$ cat src/rtl/bin2bcd_if.sv
// Handshake bundle for bin2bcd_seq: request side (in_*) and result side (out_*, bcd, ovf).
// The sign field exists only when BIN2BCD_SIGN_EN is defined.
interface bin2bcd_if #(
  parameter int WIDTH  = 8,
  parameter int DIGITS = 3
);
  logic                  in_valid;
  logic                  in_ready;
  logic [WIDTH-1:0]      in_data;
  logic                  out_valid;
  logic                  out_ready;
  logic [4*DIGITS-1:0]   bcd;
  logic                  ovf;
`ifdef BIN2BCD_SIGN_EN
  logic                  sign;
`endif

  modport master (
    output in_valid, in_data, out_ready,
    input  in_ready, out_valid, bcd, ovf
`ifdef BIN2BCD_SIGN_EN
    , input sign
`endif
  );

  modport slave (
    input  in_valid, in_data, out_ready,
    output in_ready, out_valid, bcd, ovf
`ifdef BIN2BCD_SIGN_EN
    , output sign
`endif
  );
endinterface

$ cat src/rtl/bin2bcd_seq.sv
// Sequential double-dabble binary-to-BCD converter, one bit per clock, valid/ready on both sides.
// Optional macro BIN2BCD_SIGN_EN: treat in_data as two's complement and report a sign bit.
module bin2bcd_seq #(
  parameter int WIDTH  = 8,
  parameter int DIGITS = 3
) (
  input  logic       clk,
  input  logic       rst_n,
  bin2bcd_if.slave   bus
);
  localparam int BW = 4 * DIGITS;
  localparam int CW = (WIDTH > 1) ? $clog2(WIDTH) : 1;
  localparam logic [CW-1:0] LAST = CW'(WIDTH - 1);
  localparam logic [CW-1:0] CNT_ONE = CW'(1);

  typedef enum logic [1:0] {IDLE, SHIFT, DONE} state_t;

  state_t           state;
  logic [CW-1:0]    cnt;
  logic [WIDTH-1:0] sh;
  logic [BW-1:0]    acc;
  logic             ovf_acc;
  logic [BW-1:0]    bcd_q;
  logic             ovf_q;
  logic             in_ready_q;
  logic             out_valid_q;

  logic [WIDTH-1:0] mag;
  logic [BW-1:0]    adj;
  logic [BW-1:0]    acc_next;
  logic [WIDTH-1:0] sh_next;
  logic             ovf_next;

`ifdef BIN2BCD_SIGN_EN
  localparam logic [WIDTH-1:0] ONE = WIDTH'(1);
  logic sign_acc;
  logic sign_q;

  // Negating -2^(WIDTH-1) wraps to itself, which is the correct unsigned magnitude.
  assign mag = bus.in_data[WIDTH-1] ? (~bus.in_data + ONE) : bus.in_data;
  assign bus.sign = sign_q;
`else
  assign mag = bus.in_data;
`endif

  // NOTE: every always_comb output gets a default first, so no path can infer a latch.
  always_comb begin
    adj = acc;
    for (int k = 0; k < DIGITS; k++) begin
      if (cnt != '0 && acc[4*k +: 4] >= 4'd5) begin
        adj[4*k +: 4] = acc[4*k +: 4] + 4'd3;
      end
    end
    {acc_next, sh_next} = {adj[BW-2:0], sh, 1'b0};
    ovf_next = ovf_acc | adj[BW-1];
  end

  // NOTE: sequential state uses non-blocking assignments so every register samples pre-edge values.
  always_ff @(posedge clk or negedge rst_n) begin
    if (!rst_n) begin
      state       <= IDLE;
      cnt         <= '0;
      sh          <= '0;
      acc         <= '0;
      ovf_acc     <= 1'b0;
      bcd_q       <= '0;
      ovf_q       <= 1'b0;
      in_ready_q  <= 1'b1;
      out_valid_q <= 1'b0;
`ifdef BIN2BCD_SIGN_EN
      sign_acc    <= 1'b0;
      sign_q      <= 1'b0;
`endif
    end else begin
      case (state)
        IDLE: begin
          if (bus.in_valid) begin
            sh         <= mag;
            acc        <= '0;
            ovf_acc    <= 1'b0;
            cnt        <= '0;
            in_ready_q <= 1'b0;
            state      <= SHIFT;
`ifdef BIN2BCD_SIGN_EN
            sign_acc   <= bus.in_data[WIDTH-1];
`endif
          end
        end
        SHIFT: begin
          sh      <= sh_next;
          acc     <= acc_next;
          ovf_acc <= ovf_next;
          cnt     <= cnt + CNT_ONE;
          // Result registers change only here, so the consumer sees the old value while shifting.
          if (cnt == LAST) begin
            bcd_q       <= acc_next;
            ovf_q       <= ovf_next;
            out_valid_q <= 1'b1;
            state       <= DONE;
`ifdef BIN2BCD_SIGN_EN
            sign_q      <= sign_acc;
`endif
          end
        end
        DONE: begin
          if (bus.out_ready) begin
            out_valid_q <= 1'b0;
            in_ready_q  <= 1'b1;
            state       <= IDLE;
          end
        end
        default: begin
          out_valid_q <= 1'b0;
          in_ready_q  <= 1'b1;
          state       <= IDLE;
        end
      endcase
    end
  end

  assign bus.in_ready  = in_ready_q;
  assign bus.out_valid = out_valid_q;
  assign bus.bcd       = bcd_q;
  assign bus.ovf       = ovf_q;
endmodule

$ cat src/flat_wrapper.sv
// flat-port wrapper written by rule: the top's interface ports become plain ports
module bin2bcd_seq_flat 
#(
  parameter int WIDTH  = 8,
  parameter int DIGITS = 3
)
  (clk, rst_n, bus_in_valid, bus_in_data, bus_out_ready, bus_in_ready, bus_out_valid, bus_bcd, bus_ovf);
  bin2bcd_if #(.WIDTH(WIDTH), .DIGITS(DIGITS)) bus_i ();
  input  logic clk;
  input  logic rst_n;
  input wire logic [$bits(bus_i.in_valid)-1:0] bus_in_valid;
  input wire logic [$bits(bus_i.in_data)-1:0] bus_in_data;
  input wire logic [$bits(bus_i.out_ready)-1:0] bus_out_ready;
  output wire logic [$bits(bus_i.in_ready)-1:0] bus_in_ready;
  output wire logic [$bits(bus_i.out_valid)-1:0] bus_out_valid;
  output wire logic [$bits(bus_i.bcd)-1:0] bus_bcd;
  output wire logic [$bits(bus_i.ovf)-1:0] bus_ovf;
  assign bus_i.in_valid = bus_in_valid;
  assign bus_i.in_data = bus_in_data;
  assign bus_i.out_ready = bus_out_ready;
  assign bus_in_ready = bus_i.in_ready;
  assign bus_out_valid = bus_i.out_valid;
  assign bus_bcd = bus_i.bcd;
  assign bus_ovf = bus_i.ovf;
  bin2bcd_seq #(.WIDTH(WIDTH), .DIGITS(DIGITS)) u_core (.clk(clk), .rst_n(rst_n), .bus(bus_i));
endmodule
$ cat config.mk
export PLATFORM = ihp-sg13g2
export DESIGN_NAME = bin2bcd_seq_flat
export DESIGN_NICKNAME = d
export VERILOG_FILES = /design/src/rtl/bin2bcd_if.sv /design/src/rtl/bin2bcd_seq.sv /design/src/flat_wrapper.sv
export SDC_FILE = /design/constraint.sdc
export NUM_CORES = 1
export LEC_CHECK = 0
export ABC_AREA = 1
export BUFFER_PORTS_ARGS = -buffer_cell sg13g2_buf_4
export CAP_MARGIN = 25
export CORE_AREA = 24 24 114 117
export CTS_CLUSTER_DIAMETER = 60
export CTS_CLUSTER_SIZE = 5
export DETAILED_ROUTE_END_ITERATION = 8
export DIE_AREA = 0 0 138 141
export HOLD_SLACK_MARGIN = 0.03
export PLACE_DENSITY = 0.67
export REMOVE_ABC_BUFFERS = 1
export SYNTH_ARGS = -nofsm -noshare
export SYNTH_HDL_FRONTEND = slang
export SYNTH_SLANG_ARGS = --single-unit
$ cat constraint.sdc
create_clock -name clk -period 1.8 [get_ports clk]
set_clock_uncertainty 0.2 [all_clocks]
set_input_delay 0.18 -clock clk [delete_from_list [all_inputs] [get_ports clk]]
set_output_delay 0.18 -clock clk [all_outputs]
set_load 0.1 [all_outputs]
After elaboration in Yosys (flattened, before gate mapping)

Index checks and enable logic that the tools add are counted.

Bits in registers: 41
Latch bits: 0
RAM bits: 0
Memory bits (read-only): 0
Input bits: 12
Output and inout port bits: 15
Word-level logic and storage cells: 56
Memories: 0

Add/subtract/negate cells: 4
Multiply operators: 0
Div/mod/pow operators: 0
Order comparisons: 3
Eq/ne operators: 6
Shift-type cells: 0
Multiplexer cells: 20
Bitwise logic cells: 3
Reductions and logical operators: 11

Operators with widths:

| cell                                                                                 | count |
|---|---|
| 12-bit case mux with 2 select lines                                                  | 1 |
| 8-bit case mux with 2 select lines                                                   | 1 |
| 4-bit by 2-bit adder with 4-bit output (second input constant)                       | 3 |
| 4-bit by 3-bit greater-or-equal comparator with 1-bit output (second input constant) | 3 |
| 12-bit 2-to-1 mux                                                                    | 1 |
| 4-bit 2-to-1 mux                                                                     | 3 |
| 3-bit AND reduction                                                                  | 3 |
| 8-bit 2-to-1 mux                                                                     | 1 |
| 2-bit 2-to-1 mux                                                                     | 3 |
| 1-bit case mux with 3 select lines                                                   | 2 |
| 2-bit case mux with 3 select lines                                                   | 1 |
| 3-bit case mux with 2 select lines                                                   | 1 |
| 1-bit 2-to-1 mux                                                                     | 4 |
| 2-bit != test (second input constant)                                                | 2 |
| 2-bit AND reduction                                                                  | 2 |
| 3-bit by 1-bit adder with 3-bit output (second input constant)                       | 1 |
| 3-bit equality test (second input constant)                                          | 1 |
| 1-bit logical AND                                                                    | 3 |
| 3-bit 2-to-1 mux                                                                     | 1 |
| 3-bit nonzero test                                                                   | 1 |
| 2-bit by 1-bit equality test with 1-bit output (second input constant)               | 1 |
| 2-bit equality test (second input constant)                                          | 1 |
| 2-bit zero test                                                                      | 1 |
| 2-bit by 1-bit != test with 1-bit output (second input constant)                     | 1 |
| other kinds (4)                                                                      | 5 |

Longest topological paths before layout

Depth in word-level cells: 5
Depth in mapped cells: 9
Depth with buffers taken out: 9

Worst setup path before layout

No wires, ideal clock.

Kind: register -> register
Start point: register u_core.state[0]
End point: register u_core.bcd_q[7], in the netlist u_core.bus.bcd[7]
Setup time: 0.122 ns
Arrival time: 0.772 ns
Setup slack: 0.706 ns
Cell stages (with the launch flop): 9
Period minus slack after synthesis: 1.094 ns
Cells stage by stage: dfrbpq_1 > inv_2 > nor2_2 > inv_2 > nor3_2 > inv_2 > buf_4 > nand2_1 > o21ai_1

Word-level cells in the longest chain between the ends: 2

Ends and longest elaborated chain:

| what                                           | RTL line          | source |
|---|---|---|
| start, declared                                | bin2bcd_seq.sv:18 | `state_t state;` |
| start signal, assigned                         | bin2bcd_seq.sv:61 | `state <= IDLE;` |
| start signal, assigned                         | bin2bcd_seq.sv:83 | `state <= SHIFT;` |
| start signal, assigned                         | bin2bcd_seq.sv:99 | `state <= DONE;` |
| 2-bit by 1-bit equality test with 1-bit output | bin2bcd_seq.sv:75 | `case (state)` |
| 2-bit AND reduction (no line)                  | --                |  |
| end signal, assigned                           | bin2bcd_seq.sv:96 | `bcd_q <= acc_next;` |
| end, declared                                  | bin2bcd_seq.sv:23 | `logic [BW-1:0] bcd_q;` |

Every way passes these cells.
A chain may end at the register's enable or synchronous reset.

Final worst setup path

Start point: input port bus_in_valid
End point: register u_core.sh[7]

Word-level cells in the longest chain between the ends: 2

Ends and longest elaborated chain:

| what                          | RTL line           | source |
|---|---|---|
| start, declared               | flat_wrapper.sv:11 | `input wire logic [$bits(bus_i.in_valid)-1:0] bus_in_valid;` |
| 2-bit != test (no line)       | --                 |  |
| 2-bit AND reduction (no line) | --                 |  |
| end signal, assigned          | bin2bcd_seq.sv:78  | `sh <= mag;` |
| end signal, assigned          | bin2bcd_seq.sv:90  | `sh <= sh_next;` |
| end, declared                 | bin2bcd_seq.sv:20  | `logic [WIDTH-1:0] sh;` |

Every way passes these cells.

==> results.md <==
* Setup total negative slack at 0 ns
* Die area at 0.0195 sq mm
* CTS buffer count at 9
* Internal Pwr Total at 2450 uW
* Starting utilization of the core area at 44.7%
* Power density of the placed cells at 907 mW/mm^2
* Routability congestion estimate at 0.487
* Ys flop type: dfrbpq_1
* P_sw at 1430 uW
* Number of cells produced by synthesis at 225
* Share of the clock period used by the worst path at 80.8%
* Sequential Power Share at 49.5%
* Total count of max-transition violations in the final report at 0
* Number of I/O port buffers at 26
* Global route total overflow at 0
* Number of global-route vias before repair at 1686
* Most common library cells after synthesis: nand2_1, dfrbpq_1, o21ai_1
* CTS Sinks at 41
* Unrepaired setup endpoints after global routing: false
* Residual antenna-violating net count after detailed routing at 0
* Share of layout cells above drive strength 1 at 14.2%
* CP Max Fanout at 7
* DP HPWL at 4.83 mm
* DRC violation count after routing at 0
* DR WL/cell at 22.1 um
* Fill cell instance count of the final layout at 466
* Yosys synthesis warning count at 1
* Count of routing violations after the opening detailed-route iteration at 68
* Cell Count, Final, Fillers Out at 288
* Clock Path Buffers at 2
* Endpoint class of the critical path: register
* Number of vias in the routed layout at 1546
* Switch share at 36.8%
* Count leader, synth: nand2_1
* Data required time at the worst endpoint at 1.71 ns
* Max-capacitance violation count at 0
* Category of the most critical setup path: input port to register
* Global-route wire length before repair at 10.2 mm
* Path category of the worst min-delay check: register to register
* Arrival time worst endpoint at 1.36 ns
* First drt pass iteration count at 4
* Clock latency at the later pin of the worst-skew pair at 0.23 ns
* Width of the die at 138 um
* Crit path launch type: input port
* Number of hold violations in the final report at 0
* H-Tree Depth at 3
* Area growth from synthesis to layout at 22.6%
* Share of the core filled with cells at 54.8%
* Register bit count reported by yosys at 41
* Total routed wirelength at 6.38 mm
* Relative contribution of the clock network to total power at 10.6%
* Tightest Pin Transition at 0.276 ns
* Outcome: finished, final reports clean
* Worst vdd rail ir drop at 6910 uV
* Post-CTS Setup Inserts at 0
* Headroom to the max-slew limit at 89.0%
* Total routing resource utilization after global routing at 4.79%
* Maximum clock rate at 688 MHz
* Number of rows in the core area at 23
* Diode count at 0
* Final setup fails at 0
* Most area-consuming cells after synthesis: dfrbpq_1, nand2_1, o21ai_1, inv_1, nor2_1
* Leakage dissipation at 0.240 uW
* Vert. Die Dim at 141 um
* Clock-pin slew of the registers on the worst-case setup and hold paths at 0.04 ns
* Final layout net count at 295
* Area leader, netlist: dfrbpq_1
* Portion of synthesized cell area occupied by the leading cell type at 57.6%
* Pins over their fanout limit at 0
* Core area at 0.00780 sq mm
* Cell at the root of the clock tree: buf_4
* Proportion of synthesized chip area in sequential cells at 57.6%
* Cells after DPL at 261
* Antenna violations before repair at 0
* Syn Area/Cell at 15.5 sq um
* Crit path time final at 1.45 ns
* Routed via count divided by cell count at 5.37
* Top-level I/O count at 27
* Mapped cell area at 0.00349 sq mm
* Largest net degree at the start of global routing at 9
* Share of total power in combinational logic at 39.9%
* Yosys cell types at 19
* Clock tree from TritonCTS: built
* Tap Count at 0
## worst max-delay path: stages
cell           delay, ns
dlygate4sd3_1       0.35
buf_4               0.09
inv_1               0.05
a21oi_2             0.18
inv_1               0.19
buf_1               0.19
a21oi_1             0.09
a21oi_1             0.04
## sequential cells by signal (all words and copies together) (netlist names)
signal / flops
u_core.acc: 12
u_core.ovf_acc: 1
u_core.bus.bcd: 12
u_core.sh: 8
u_core.bus.in_ready: 1
u_core.cnt: 3
u_core.state: 2
u_core.bus.out_valid: 1
u_core.bus.ovf: 1
## area by class of cell
type | instances | area, sq um | area share, %
multi-input combinational | 148 | 1260 | 29.4
inverter | 30 | 169 | 3.95
sequential | 41 | 2010 | 47.0
clock inverter | 7 | 38.1 | 0.891
timing repair buffer | 53 | 673 | 15.7
clock buffer | 9 | 131 | 3.05
## per-stage QoR
step                      hold WS [ns]  setup slack, ns  power (uW)  cell area (sq um)
after floorplan                 0.0615            0.257        3010               3430
after global placement          0.0825            0.471        3450               3930
after detailed placement        0.0852            0.461        3480               3930
after CTS                       0.0974            0.355        3910               4280
after global routing             0.106            0.288        4120               4280
final                           0.0960            0.346        3880               4280
## kinds of logic after synthesis
kind of cell	share of synthesized area [%]
flops	57.6
buf+inv	6.35
simple gates	21.5
xor+xnor	2.50
compound gates	12.0
## worst paths after layout
check / end / start / cells after the start / slack (ns)
hold reg to reg: u_core.bus.in_ready / u_core.bus.in_ready / 2 / 0.1
min in group asynchronous: u_core.sh[4] / rst_n / 2 / 0.33
setup / recovery: u_core.sh[7] / bus_in_valid / 8 / 0.35
setup reg to reg: u_core.bus.bcd[3] / u_core.state[0] / 7 / 0.42
max in group asynchronous: u_core.cnt[0] / rst_n / 4 / 0.56
hold / removal: u_core.bus.in_ready / u_core.bus.in_ready / 2 / 0.1
## metal layers
metal / share of wire, % / global-route usage, % / up-vias / wire (um)
Metal5: 0 / 0 / - / 0
Metal4: 0.83 / 0 / 0 / 53
Metal3: 45 / 8.04 / 13 / 2880
Metal2: 54 / 11.5 / 665 / 3450
Metal1: - / - / 868 / -
## power by group through the flow
| stage | Combinational (uW) | Clock, uW | Sequential [uW] |
|---|---|---|---|
| after floorplan | 708 | 0 | 2300 |
| after global placement | 1520 | 0 | 1930 |
| after detailed placement | 1540 | 0 | 1940 |
| after CTS | 1560 | 424 | 1920 |
| after global routing | 1710 | 466 | 1950 |
| final | 1550 | 411 | 1920 |
## placed cells by master, fill, tap and decap left out
master,count
o21ai_1,31
nand2b_1,9
nor3_1,3
nor2_2,1
nand2_1,60
nor3_2,1
nand3_1,7
dfrbpq_1,41
xor2_1,3
nor2_1,16
inv_1,34
buf_1,16
inv_2,3
a21oi_1,12
buf_4,35
xnor2_1,3
a221oi_1,1
dlygate4sd3_1,11
a21oi_2,1
## repair_timing
| item | CTS | global route |
|---|---|---|
| hold endpoints to repair | 13 | 0 |
| hold buffers | 11 | 0 |
| resized for setup | 0 | 0 |
Note: power is estimated with default switching activity, not from simulation.
